==> src/rtl/power_seq_arb16.sv <==
// Power shut-off sequencer: round-robin scheduler letting one domain enter/exit PSO at a time.
// Optional handshake timeout and sticky err flags enabled by defining PSO_TIMEOUT_EN.
module power_seq_arb16 #(
  parameter int unsigned NUM_DOM        = 4,
  parameter int unsigned ENTRY_SETTLE   = 5,
  parameter int unsigned GAP_CYCLES     = 4,
  parameter int unsigned TIMEOUT_CYCLES = 63
) (
  input  logic               pclk16,
  input  logic               nprst16,
  input  logic [NUM_DOM-1:0] sw_pso_req,
  input  logic [NUM_DOM-1:0] set_status_module,
  input  logic [NUM_DOM-1:0] clr_status_module,
  input  logic               err_clr,
  output logic [NUM_DOM-1:0] l1_module_req,
  output logic [NUM_DOM-1:0] pso_status,
  output logic               busy,
  output logic [2:0]         cur_dom,
  output logic [NUM_DOM-1:0] err
);

  localparam logic [2:0] S_IDLE         = 3'd0;
  localparam logic [2:0] S_ENTER_WAIT   = 3'd1;
  localparam logic [2:0] S_ENTER_SETTLE = 3'd2;
  localparam logic [2:0] S_EXIT_WAIT    = 3'd3;
  localparam logic [2:0] S_GAP          = 3'd4;

  localparam int unsigned CMAX_A = (ENTRY_SETTLE > GAP_CYCLES) ? ENTRY_SETTLE : GAP_CYCLES;
  localparam int unsigned CMAX   = (CMAX_A > TIMEOUT_CYCLES) ? CMAX_A : TIMEOUT_CYCLES;
  localparam int unsigned CW     = $clog2(CMAX + 1) + 1;

  logic [2:0]         state_q, state_d;
  logic [2:0]         cur_q, cur_d;
  logic [2:0]         ptr_q, ptr_d;
  logic [CW-1:0]      cnt_q, cnt_d;
  logic [NUM_DOM-1:0] l1_q, l1_d;
  logic [NUM_DOM-1:0] stat_q, stat_d;

  logic [NUM_DOM-1:0] entry_pend, exit_pend, cand;
  logic [NUM_DOM-1:0] cur_oh, gnt_oh;
  logic [2:0]         grant, ptr_next;
  logic               found, set_cur, clr_cur, done;

`ifdef PSO_TIMEOUT_EN
  logic [NUM_DOM-1:0] err_q, err_d;
  logic               wait_expired;
  assign err          = err_q;
  assign wait_expired = (cnt_q + CW'(1)) >= CW'(TIMEOUT_CYCLES);
`else
  logic unused_err_clr;
  assign err            = '0;
  assign unused_err_clr = err_clr;
`endif

  assign entry_pend = sw_pso_req & ~l1_q & ~err;
  assign exit_pend  = ~sw_pso_req & l1_q & stat_q & ~err;
  assign cand       = entry_pend | exit_pend;

  // Round-robin scan starting at ptr_q, wrapping at NUM_DOM (not a power of two in general).
  always_comb begin : arb
    logic [3:0] idx;
    logic [7:0] cand8;
    cand8 = '0;
    cand8[NUM_DOM-1:0] = cand;
    idx   = '0;
    found = 1'b0;
    grant = '0;
    for (int unsigned k = 0; k < NUM_DOM; k++) begin
      idx = {1'b0, ptr_q} + 4'(k);
      if (idx >= 4'(NUM_DOM)) idx = idx - 4'(NUM_DOM);
      if (!found && cand8[idx[2:0]]) begin
        found = 1'b1;
        grant = idx[2:0];
      end
    end
  end

  always_comb begin
    for (int unsigned i = 0; i < NUM_DOM; i++) begin
      cur_oh[i] = (cur_q == 3'(i));
      gnt_oh[i] = (grant == 3'(i));
    end
  end

  assign ptr_next = (grant == 3'(NUM_DOM - 1)) ? 3'd0 : grant + 3'd1;
  assign set_cur  = |(set_status_module & cur_oh);
  assign clr_cur  = |(clr_status_module & cur_oh);

  always_comb begin
    state_d = state_q;
    cur_d   = cur_q;
    ptr_d   = ptr_q;
    cnt_d   = cnt_q;
    l1_d    = l1_q;
    stat_d  = stat_q;
    done    = 1'b0;
`ifdef PSO_TIMEOUT_EN
    err_d   = err_clr ? '0 : err_q;
`endif
    case (state_q)
      S_IDLE: begin
        if (found) begin
          cur_d = grant;
          ptr_d = ptr_next;
          cnt_d = '0;
          if (|(gnt_oh & entry_pend)) begin
            l1_d    = l1_q | gnt_oh;
            state_d = S_ENTER_WAIT;
          end else begin
            l1_d    = l1_q & ~gnt_oh;
            state_d = S_EXIT_WAIT;
          end
        end
      end
      S_ENTER_WAIT: begin
        if (set_cur) begin
          cnt_d   = CW'(ENTRY_SETTLE);
          state_d = S_ENTER_SETTLE;
        end
`ifdef PSO_TIMEOUT_EN
        else if (wait_expired) begin
          err_d = err_d | cur_oh;
          l1_d  = l1_q & ~cur_oh;
          done  = 1'b1;
        end else begin
          cnt_d = cnt_q + CW'(1);
        end
`endif
      end
      S_ENTER_SETTLE: begin
        // Status asserts on the edge the counter would reach zero.
        if (cnt_q <= CW'(1)) begin
          stat_d = stat_q | cur_oh;
          done   = 1'b1;
        end else begin
          cnt_d = cnt_q - CW'(1);
        end
      end
      S_EXIT_WAIT: begin
        if (clr_cur) begin
          stat_d = stat_q & ~cur_oh;
          done   = 1'b1;
        end
`ifdef PSO_TIMEOUT_EN
        else if (wait_expired) begin
          err_d = err_d | cur_oh;
          done  = 1'b1;
        end else begin
          cnt_d = cnt_q + CW'(1);
        end
`endif
      end
      S_GAP: begin
        if (cnt_q <= CW'(1)) begin
          state_d = S_IDLE;
          cur_d   = '0;
        end else begin
          cnt_d = cnt_q - CW'(1);
        end
      end
      default: begin
        state_d = S_IDLE;
        cur_d   = '0;
      end
    endcase
    if (done) begin
      if (GAP_CYCLES == 0) begin
        state_d = S_IDLE;
        cur_d   = '0;
      end else begin
        state_d = S_GAP;
        cnt_d   = CW'(GAP_CYCLES);
      end
    end
  end

  always_ff @(posedge pclk16 or negedge nprst16) begin
    if (!nprst16) begin
      state_q <= S_IDLE;
      cur_q   <= '0;
      ptr_q   <= '0;
      cnt_q   <= '0;
      l1_q    <= '0;
      stat_q  <= '0;
`ifdef PSO_TIMEOUT_EN
      err_q   <= '0;
`endif
    end else begin
      state_q <= state_d;
      cur_q   <= cur_d;
      ptr_q   <= ptr_d;
      cnt_q   <= cnt_d;
      l1_q    <= l1_d;
      stat_q  <= stat_d;
`ifdef PSO_TIMEOUT_EN
      err_q   <= err_d;
`endif
    end
  end

  assign l1_module_req = l1_q;
  assign pso_status    = stat_q;
  assign busy          = (state_q != S_IDLE);
  assign cur_dom       = cur_q;

endmodule
==> config.mk <==
export PLATFORM = ihp-sg13g2
export DESIGN_NAME = power_seq_arb16
export DESIGN_NICKNAME = d
export VERILOG_FILES = /design/src/rtl/power_seq_arb16.sv
export SDC_FILE = /design/constraint.sdc
export NUM_CORES = 1
export LEC_CHECK = 0
export ABC_AREA = 1
export ABC_CLOCK_PERIOD_IN_PS = 2900
export BUFFER_PORTS_ARGS = -buffer_cell sg13g2_buf_4
export CORE_MARGIN = 20
export CORE_UTILIZATION = 50
export CTS_BUF_LIST = sg13g2_buf_4
export DETAILED_ROUTE_END_ITERATION = 6
export PLACE_DENSITY_LB_ADDON = 0.15
export RECOVER_POWER = 25
export SKIP_CTS_REPAIR_TIMING = 1
export SYNTH_ARGS = -nofsm -noshare
export SYNTH_HDL_FRONTEND = slang
export SYNTH_SLANG_ARGS = --single-unit
==> constraint.sdc <==
create_clock -name pclk16 -period 2.9 [get_ports pclk16]
set_input_delay 0.145 -clock pclk16 [delete_from_list [all_inputs] [get_ports pclk16]]
set_output_delay 0.145 -clock pclk16 [all_outputs]
set_load 0.01 [all_outputs]
==> summary.md, run 1 <==
| Metric | Value |
|---|---|
| Status | `completed` |
| PD cells | `between 500 and 600 nW/um^2` |
| Placed Cells | `240` |
| Final Hold Vio Count | `0` |
| Max-fanout violation count | `0` |
| Metal3 wire length | `between 2000 and 2500 um` |
| First-pass iteration count of the detailed router | `4` |
| Crit-path leading delay family | `simple AND/OR/NAND/NOR gates` |
| Drt total wl | `~5000 um` |
| CP startpoint | `ptr_q[0]$_DFFE_PN0P_` |
| RR Endpoint | `cnt_q[5]$_DFFE_PN0P_` |
| Post-synth cell types | `26` |
| R2r startpoint | `ptr_q[0]$_DFFE_PN0P_` |
| Remaining DRCs | `0` |
| Slew @ Worst Pin | `approximately 0.34 ns` |
| IO Pins | `31` |
| Initial DRC count | `72` |
| Worst Hold Class | `primary input to flip-flop` |
| Final Max Tran Viols | `0` |
| Area grow syn2layout | `12.8%` |
| TritonCTS buffer count | `5` |
| Commonest non-fill, non-tap cells in the layout | `48 x nand3_1, 33 x nand2_1, 28 x buf_4` |
| Post-synth top area cell | `dfrbpq_1` |
| Register area | `1080 um^2` |
| Via Count | `about 1400` |
| Crit path launch type | `flip-flop` |
| Syn Inst Count | `approximately 210` |
| WL Metal2 | `~2700 um` |
| Crit path buf inv count | `2` |
| Global-route wire length before repair | `between 8000 and 9000 um` |
| CTS tree | `built` |
| Post-DP HPWL | `approximately 4100 um` |
| Core ar. | `about 5300 um^2` |
| Fin cells | `approximately 250` |
| # setup viols final | `0` |
| Root Driver | `buf_4` |
| Final setup TNS | `0 ns` |
| Crit. path cell count | `13` |
| Routed Antenna Nets | `0` |
| Synth top area share | `38.7%` |
| R2r setup slk | `between 1 and 1.5 ns` |
| FF+latch count, synth | `22` |
| Highest clock rate | `just under 0.6 GHz` |
| Slowest-stage cell, CP | `dfrbpq_1` |
| Ranking of synthesized cells by area | `dfrbpq_1 39%, nand3_1 16%, nand2_1 8.6%, o21ai_1 6.5%, inv_1 4.9%` |
| Port-buffer cells | `24` |
| WP data required | `about 3.0 ns` |
| Antenna violations before repair | `0` |
| CTS max path bufs | `2` |
| H-Tree Depth | `2` |
| Average cell area after synthesis | `roughly 13 um^2` |
| N_taps | `0` |
| P_leak | `around 150 nW` |
| Grt ovf | `0` |
| Tcrit/Tclk final | `between 50 and 60%` |
| Most common cell after layout, fill and taps aside | `nand3_1` |
| Clock Sinks | `22` |
| Crit path DAT | `about 1.8 ns` |
| Final Wtd Congestion | `~0.54` |
| Mapped cell area | `~2800 um^2` |
| Die X | `115 um` |
| Critical path type | `flip-flop to flip-flop` |
| Power Total | `1.66 mW` |
| GRT Total Usage | `under 10%` |
| Setup crit end | `cnt_q[5]$_DFFE_PN0P_` |
| Slew margin rel. | `86.6%` |
| Fillers | `just over 300` |
| Die H | `approximately 110 um` |
| Period minus WS final | `roughly 1.7 ns` |
| Vias per inst | `approximately 5.7` |
| Share of cells above drive strength 1 | `17.8%` |
| Critical-path cell list | `buf_1 -> xnor2_1 -> nand3b_1 -> nand2_2 -> nor2_2 -> nand2_2 -> nor2_2 -> nand2_2 -> nor2_2 -> nor2b_2 -> and2_1 -> buf_1 -> o21ai_1` |
| Crit path largest cell delay | `roughly 0.22 ns` |
| Peak VDD IR | `about 3.4 mV` |
| Multi-input gate area | `between 1000 and 1500 um^2` |
| Vias in the first global route | `between 1000 and 1500` |
| Ys Warns | `1` |
| Post-synthesis sequential area ratio | `between 30% and 40%` |
| Die area | `about 13000 um^2` |
| Final net count | `between 200 and 300` |
| Clock Pin Slew Worst Setup and Hold Paths | `about 0.050 ns` |
| DR WL/cell | `around 20 um` |
| Max-cap violations | `0` |
| Initial core utilization | `a little over half` |
| # rows | `19` |
| WL Metal4 | `~70 um` |
| CP max FO | `8` |
| Critical path endpoint category | `flip-flop` |
| Final Skew | `roughly 0.006 ns` |
| Largest net degree at the start of global routing | `9` |
| Reg2reg path depth | `13` |
| RSZ-0062 raised after global routing | `no` |
| Worst skew pair latency | `around 0.19 ns` |
| Diodes inserted | `0` |
sequential cells by signal (all words and copies together) (netlist names):
register / cells
l1_module_req: 4
cnt_q: 7
cur_dom: 2
ptr_q: 2
state_q: 3
pso_status: 4
per-layer routing:
layer	up-vias	part of all wire (%)	GRT usage, %
Metal1	780	-	-
Metal2	609	54	14.6
Metal4	0	1.4	0
Metal5	-	0	0
Metal3	12	45	9.48
layout make-up:
type	count	share of cell area (%)
tie	5	1.15
sequential	22	34.3
clock inverter	2	0.346
multi-input combinational	155	44.6
inverter	28	5.02
clock buffer	5	2.31
timing repair buffer	30	12.2
through the flow:
stage	cell area, um^2	hold WS, ns	util (%)	setup WS (ns)
after detailed placement	3070	0.306	57.4	1.22
after floorplan	2820	0.242	-	1.54
after CTS	3150	0.161	58.9	1.19
final	3140	0.196	58.8	1.18
after global placement	3070	0.300	57.4	1.26
after global routing	3140	0.199	58.8	1.02
cell families after synthesis:
group | count (synthesis) | share of synthesized area, %
AO/OA/AOI/OAI | 28 | 9.64
XOR/XNOR | 5 | 2.60
other | 1 | 0.260
AND/OR/NAND/NOR | 122 | 38.1
flip-flops | 22 | 38.7
buffers and inverters | 36 | 10.7
report_power, final:
group          total, mW  switching [mW]  internal, mW
registers          0.675          0.0736         0.601
clock network      0.132          0.0663        0.0656
logic              0.851           0.522         0.329
total               1.66           0.662         0.996
cells in the mapped netlist:
cell type / number
nand4_1: 2
tielo: 1
buf_1: 5
dfrbpq_1: 22
inv_2: 3
nand2_1: 33
nand2b_1: 7
buf_4: 1
a21oi_1: 5
and3_1: 1
o21ai_1: 20
nand2_2: 4
buf_16: 2
nand3b_1: 1
nor2_2: 6
nor3_1: 4
nor2b_2: 1
inv_1: 25
nand3_1: 48
nor2_1: 11
nor4_1: 1
xnor2_1: 5
a21oi_2: 2
a21o_1: 1
and2_1: 2
nor2b_1: 1
worst min-delay path by stage:
stage / start / end / depth (start not counted) / slack, ns
floorplan: nprst16 / cnt_q[0]$_DFFE_PN0P_ / 0 / 0.24
global placement: pso_status[3]$_DFFE_PN0P_ / pso_status[3]$_DFFE_PN0P_ / 2 / 0.30
detailed placement: l1_module_req[0]$_DFFE_PN0P_ / l1_module_req[0]$_DFFE_PN0P_ / 2 / 0.31
CTS: nprst16 / cnt_q[2]$_DFFE_PN0P_ / 1 / 0.16
global route: sw_pso_req[1] / l1_module_req[1]$_DFFE_PN0P_ / 3 / 0.20
finish: sw_pso_req[1] / l1_module_req[1]$_DFFE_PN0P_ / 3 / 0.20
worst reg2reg max path, stage delays in order, from the launching register on:
cell	delay (ns)
dfrbpq_1	0.22
buf_1	0.16
xnor2_1	0.18
nand3b_1	0.14
nand2_2	0.09
nor2_2	0.09
nand2_2	0.06
nor2_2	0.08
nand2_2	0.07
nor2_2	0.06
nor2b_2	0.04
and2_1	0.13
buf_1	0.16
o21ai_1	0.11
No activity file was read; power rests on OpenSTA's default activity.
==> run 2: changes to the inputs <==
- ABC_AREA: 1 -> 0
- ABC_CLOCK_PERIOD_IN_PS: 2900 -> 1700
- clock period: 2.9 -> 1.7 ns (I/O delays scaled with it)
==> summary.md, run 2 <==
| Metric | Value |
|---|---|
| Status | `completed` |
| Fillers | `297` |
| Remaining DRCs | `0` |
| H-Tree Depth | `2` |
| GRT Total Usage | `between 5 and 6%` |
| Highest clock rate | `between 0.6 and 0.7 GHz` |
| Die H | `roughly 120 um` |
| Crit path DAT | `1.52 ns` |
| Global-route wire length before repair | `~8500 um` |
| Crit path launch type | `flip-flop` |
| CTS max path bufs | `2` |
| Final Wtd Congestion | `a little over 0.5` |
| Port-buffer cells | `24` |
| # rows | `19` |
| Max-cap violations | `0` |
| Area grow syn2layout | `14.0%` |
| Core ar. | `about 5400 um^2` |
| Peak VDD IR | `roughly 5.5 mV` |
| Routed Antenna Nets | `0` |
| Diodes inserted | `0` |
| Commonest cells in the netlist | `22 x dfrbpq_1, 17 x a21oi_1, 15 x inv_1` |
| Grt ovf | `0` |
| Max reg flops | `7` |
| Vias per inst | `around 6.4` |
| Final Max Tran Viols | `0` |
| DR WL/cell | `24.0 um` |
| IO Pins | `31` |
| First-pass iteration count of the detailed router | `4` |
| N_taps | `0` |
| Reg2reg path depth | `6` |
| Critical path endpoint category | `flip-flop` |
| Final setup TNS | `0 ns` |
| Ys Warns | `1` |
| PD cells | `approximately 820 nW/um^2` |
| WP data required | `about 1.8 ns` |
| Antenna violations before repair | `0` |
| Largest net degree at the start of global routing | `9` |
| Register area | `1080 um^2` |
| Slew margin rel. | `slightly below 90%` |
| Most common cell after layout, fill and taps aside | `buf_4` |
| Power Total | `about 2.6 mW` |
| Worst Hold Class | `primary input to asynchronous set/reset pin` |
| Initial DRC count | `80` |
| Clock Pin Slew Worst Setup and Hold Paths | `approximately 0.04 ns` |
| Post-synth cell types | `33` |
| Post-synthesis sequential area ratio | `a little under two fifths` |
| FF+latch count, synth | `22` |
| Drt total wl | `roughly 5300 um` |
| Mapped cell area | `between 2000 and 3000 um^2` |
| Initial core utilization | `52.4%` |
| Tcrit/Tclk final | `84.5%` |
| CTS tree | `built` |
| Ranking of synthesized cells by area | `dfrbpq_1 38%, mux2_1 7.7%, a21oi_1 5.5%, o21ai_1 4.5%, a221oi_1 3.6%` |
| Cell with the most instances after synthesis | `dfrbpq_1` |
| Period minus WS final | `roughly 1.4 ns` |
| Share of cells above drive strength 1 | `15.5%` |
| Synth top area share | `between 30% and 40%` |
| CP max FO | `5` |
| Clock Sinks | `22` |
| Slew @ Worst Pin | `0.292 ns` |
| Largest register by flop count | `cnt_q` |
| RSZ-0062 raised after global routing | `no` |
| Post-DP HPWL | `around 4400 um` |
| Via Count | `roughly 1400` |
| TritonCTS buffer count | `5` |
| Post-synth top area cell | `dfrbpq_1` |
| Syn Inst Count | `roughly 190` |
| Final Hold Vio Count | `0` |
| Worst skew pair latency | `around 0.19 ns` |
| Final Skew | `0.00358 ns` |
| Multi-input gate area | `between 1500 and 2000 um^2` |
| Critical path type | `flip-flop to flip-flop` |
| # setup viols final | `0` |
| Root Driver | `buf_4` |
| Die area | `13200 um^2` |
| Final net count | `between 200 and 250` |
| P_leak | `152 nW` |
| Max-fanout violation count | `0` |
| Commonest non-fill, non-tap cells in the layout | `28 x buf_4, 22 x dfrbpq_1, 17 x inv_1, 17 x a21oi_1, 14 x o21ai_1` |
| Ys flop type | `dfrbpq_1` |
| Vias in the first global route | `1451` |
| Die X | `115 um` |
| Average cell area after synthesis | `roughly 15 um^2` |
[run 2: cell count changes after synthesis, moves of 5 or more]
cell      before  now
a21o_1         1    8
a21oi_1        5   17
a221oi_1       0    7
inv_1         25   15
mux2_1         0   12
nand2_1       33   12
nand3_1       48   10
nand3b_1       1    7
nor2_2         6    1
o21ai_1       20   14
or2_1          0    5
[run 2: area by class of cell]
cell class,instances,area share (%)
timing repair buffer,33,12.6
tie,5,1.13
multi-input combinational,138,47.6
inverter,15,2.54
clock buffer,5,2.26
clock inverter,2,0.339
sequential,22,33.5
[run 2: kinds of logic after synthesis]
kind of cell / count (synthesis) / synth area share, %
other: 1 / 0.257
AO/OA/AOI/OAI: 49 / 18.3
buffers and inverters: 27 / 7.27
XOR/XNOR: 2 / 1.03
multiplexers: 14 / 10.4
AND/OR/NAND/NOR: 73 / 24.5
flip-flops: 22 / 38.2
[run 2: stage by stage]
stage | cells | setup WS [ns] | hold slack [ns] | util [%] | area, um^2
final | 220 | 0.263 | 0.137 | 59.8 | 3220
after global routing | 220 | 0.136 | 0.132 | 59.8 | 3220
after CTS | 220 | 0.267 | 0.0723 | 59.9 | 3220
after detailed placement | 213 | 0.273 | 0.268 | 58.4 | 3140
after global placement | 213 | 0.325 | 0.267 | 58.4 | 3140
after floorplan | 192 | 0.435 | 0.182 | - | 2850
[run 2: report_power, final]
group          switching [mW]  internal, mW
combinational           0.649         0.589
clock                   0.113         0.112
sequential              0.152          1.01
total                   0.914          1.71
[run 2: path summary, 6_finish.rpt]
path | start | to | slack [ns]
max in group asynchronous | nprst16 | cnt_q[2]$_DFFE_PN0P_ | 1.12
setup / recovery | pso_status[3]$_DFFE_PN0P_ | l1_module_req[1]$_DFFE_PN0P_ | 0.26
setup reg to reg | pso_status[3]$_DFFE_PN0P_ | l1_module_req[1]$_DFFE_PN0P_ | 0.26
hold reg to reg | cnt_q[6]$_DFFE_PN0P_ | cnt_q[6]$_DFFE_PN0P_ | 0.28
hold / removal | nprst16 | l1_module_req[0]$_DFFE_PN0P_ | 0.14
min in group pclk16 | sw_pso_req[2] | l1_module_req[2]$_DFFE_PN0P_ | 0.19
[run 2: worst max-delay path, cell delays in order, from the launching register on]
cell,delay [ns]
dfrbpq_1,0.23
nand3b_1,0.16
and2_1,0.13
a221oi_1,0.26
nand3_1,0.29
nor2_2,0.09
mux2_1,0.17
[run 2: layer usage]
metal / global-route usage [%] / vias up / part of all wire (%) / wire, um
Metal3: 9.84 / 29 / 47 / 2490
Metal5: 0 / - / 0.28 / 15
Metal4: 0 / 2 / 2.6 / 137
Metal1: - / 740 / - / -
Metal2: 13.5 / 635 / 50 / 2640
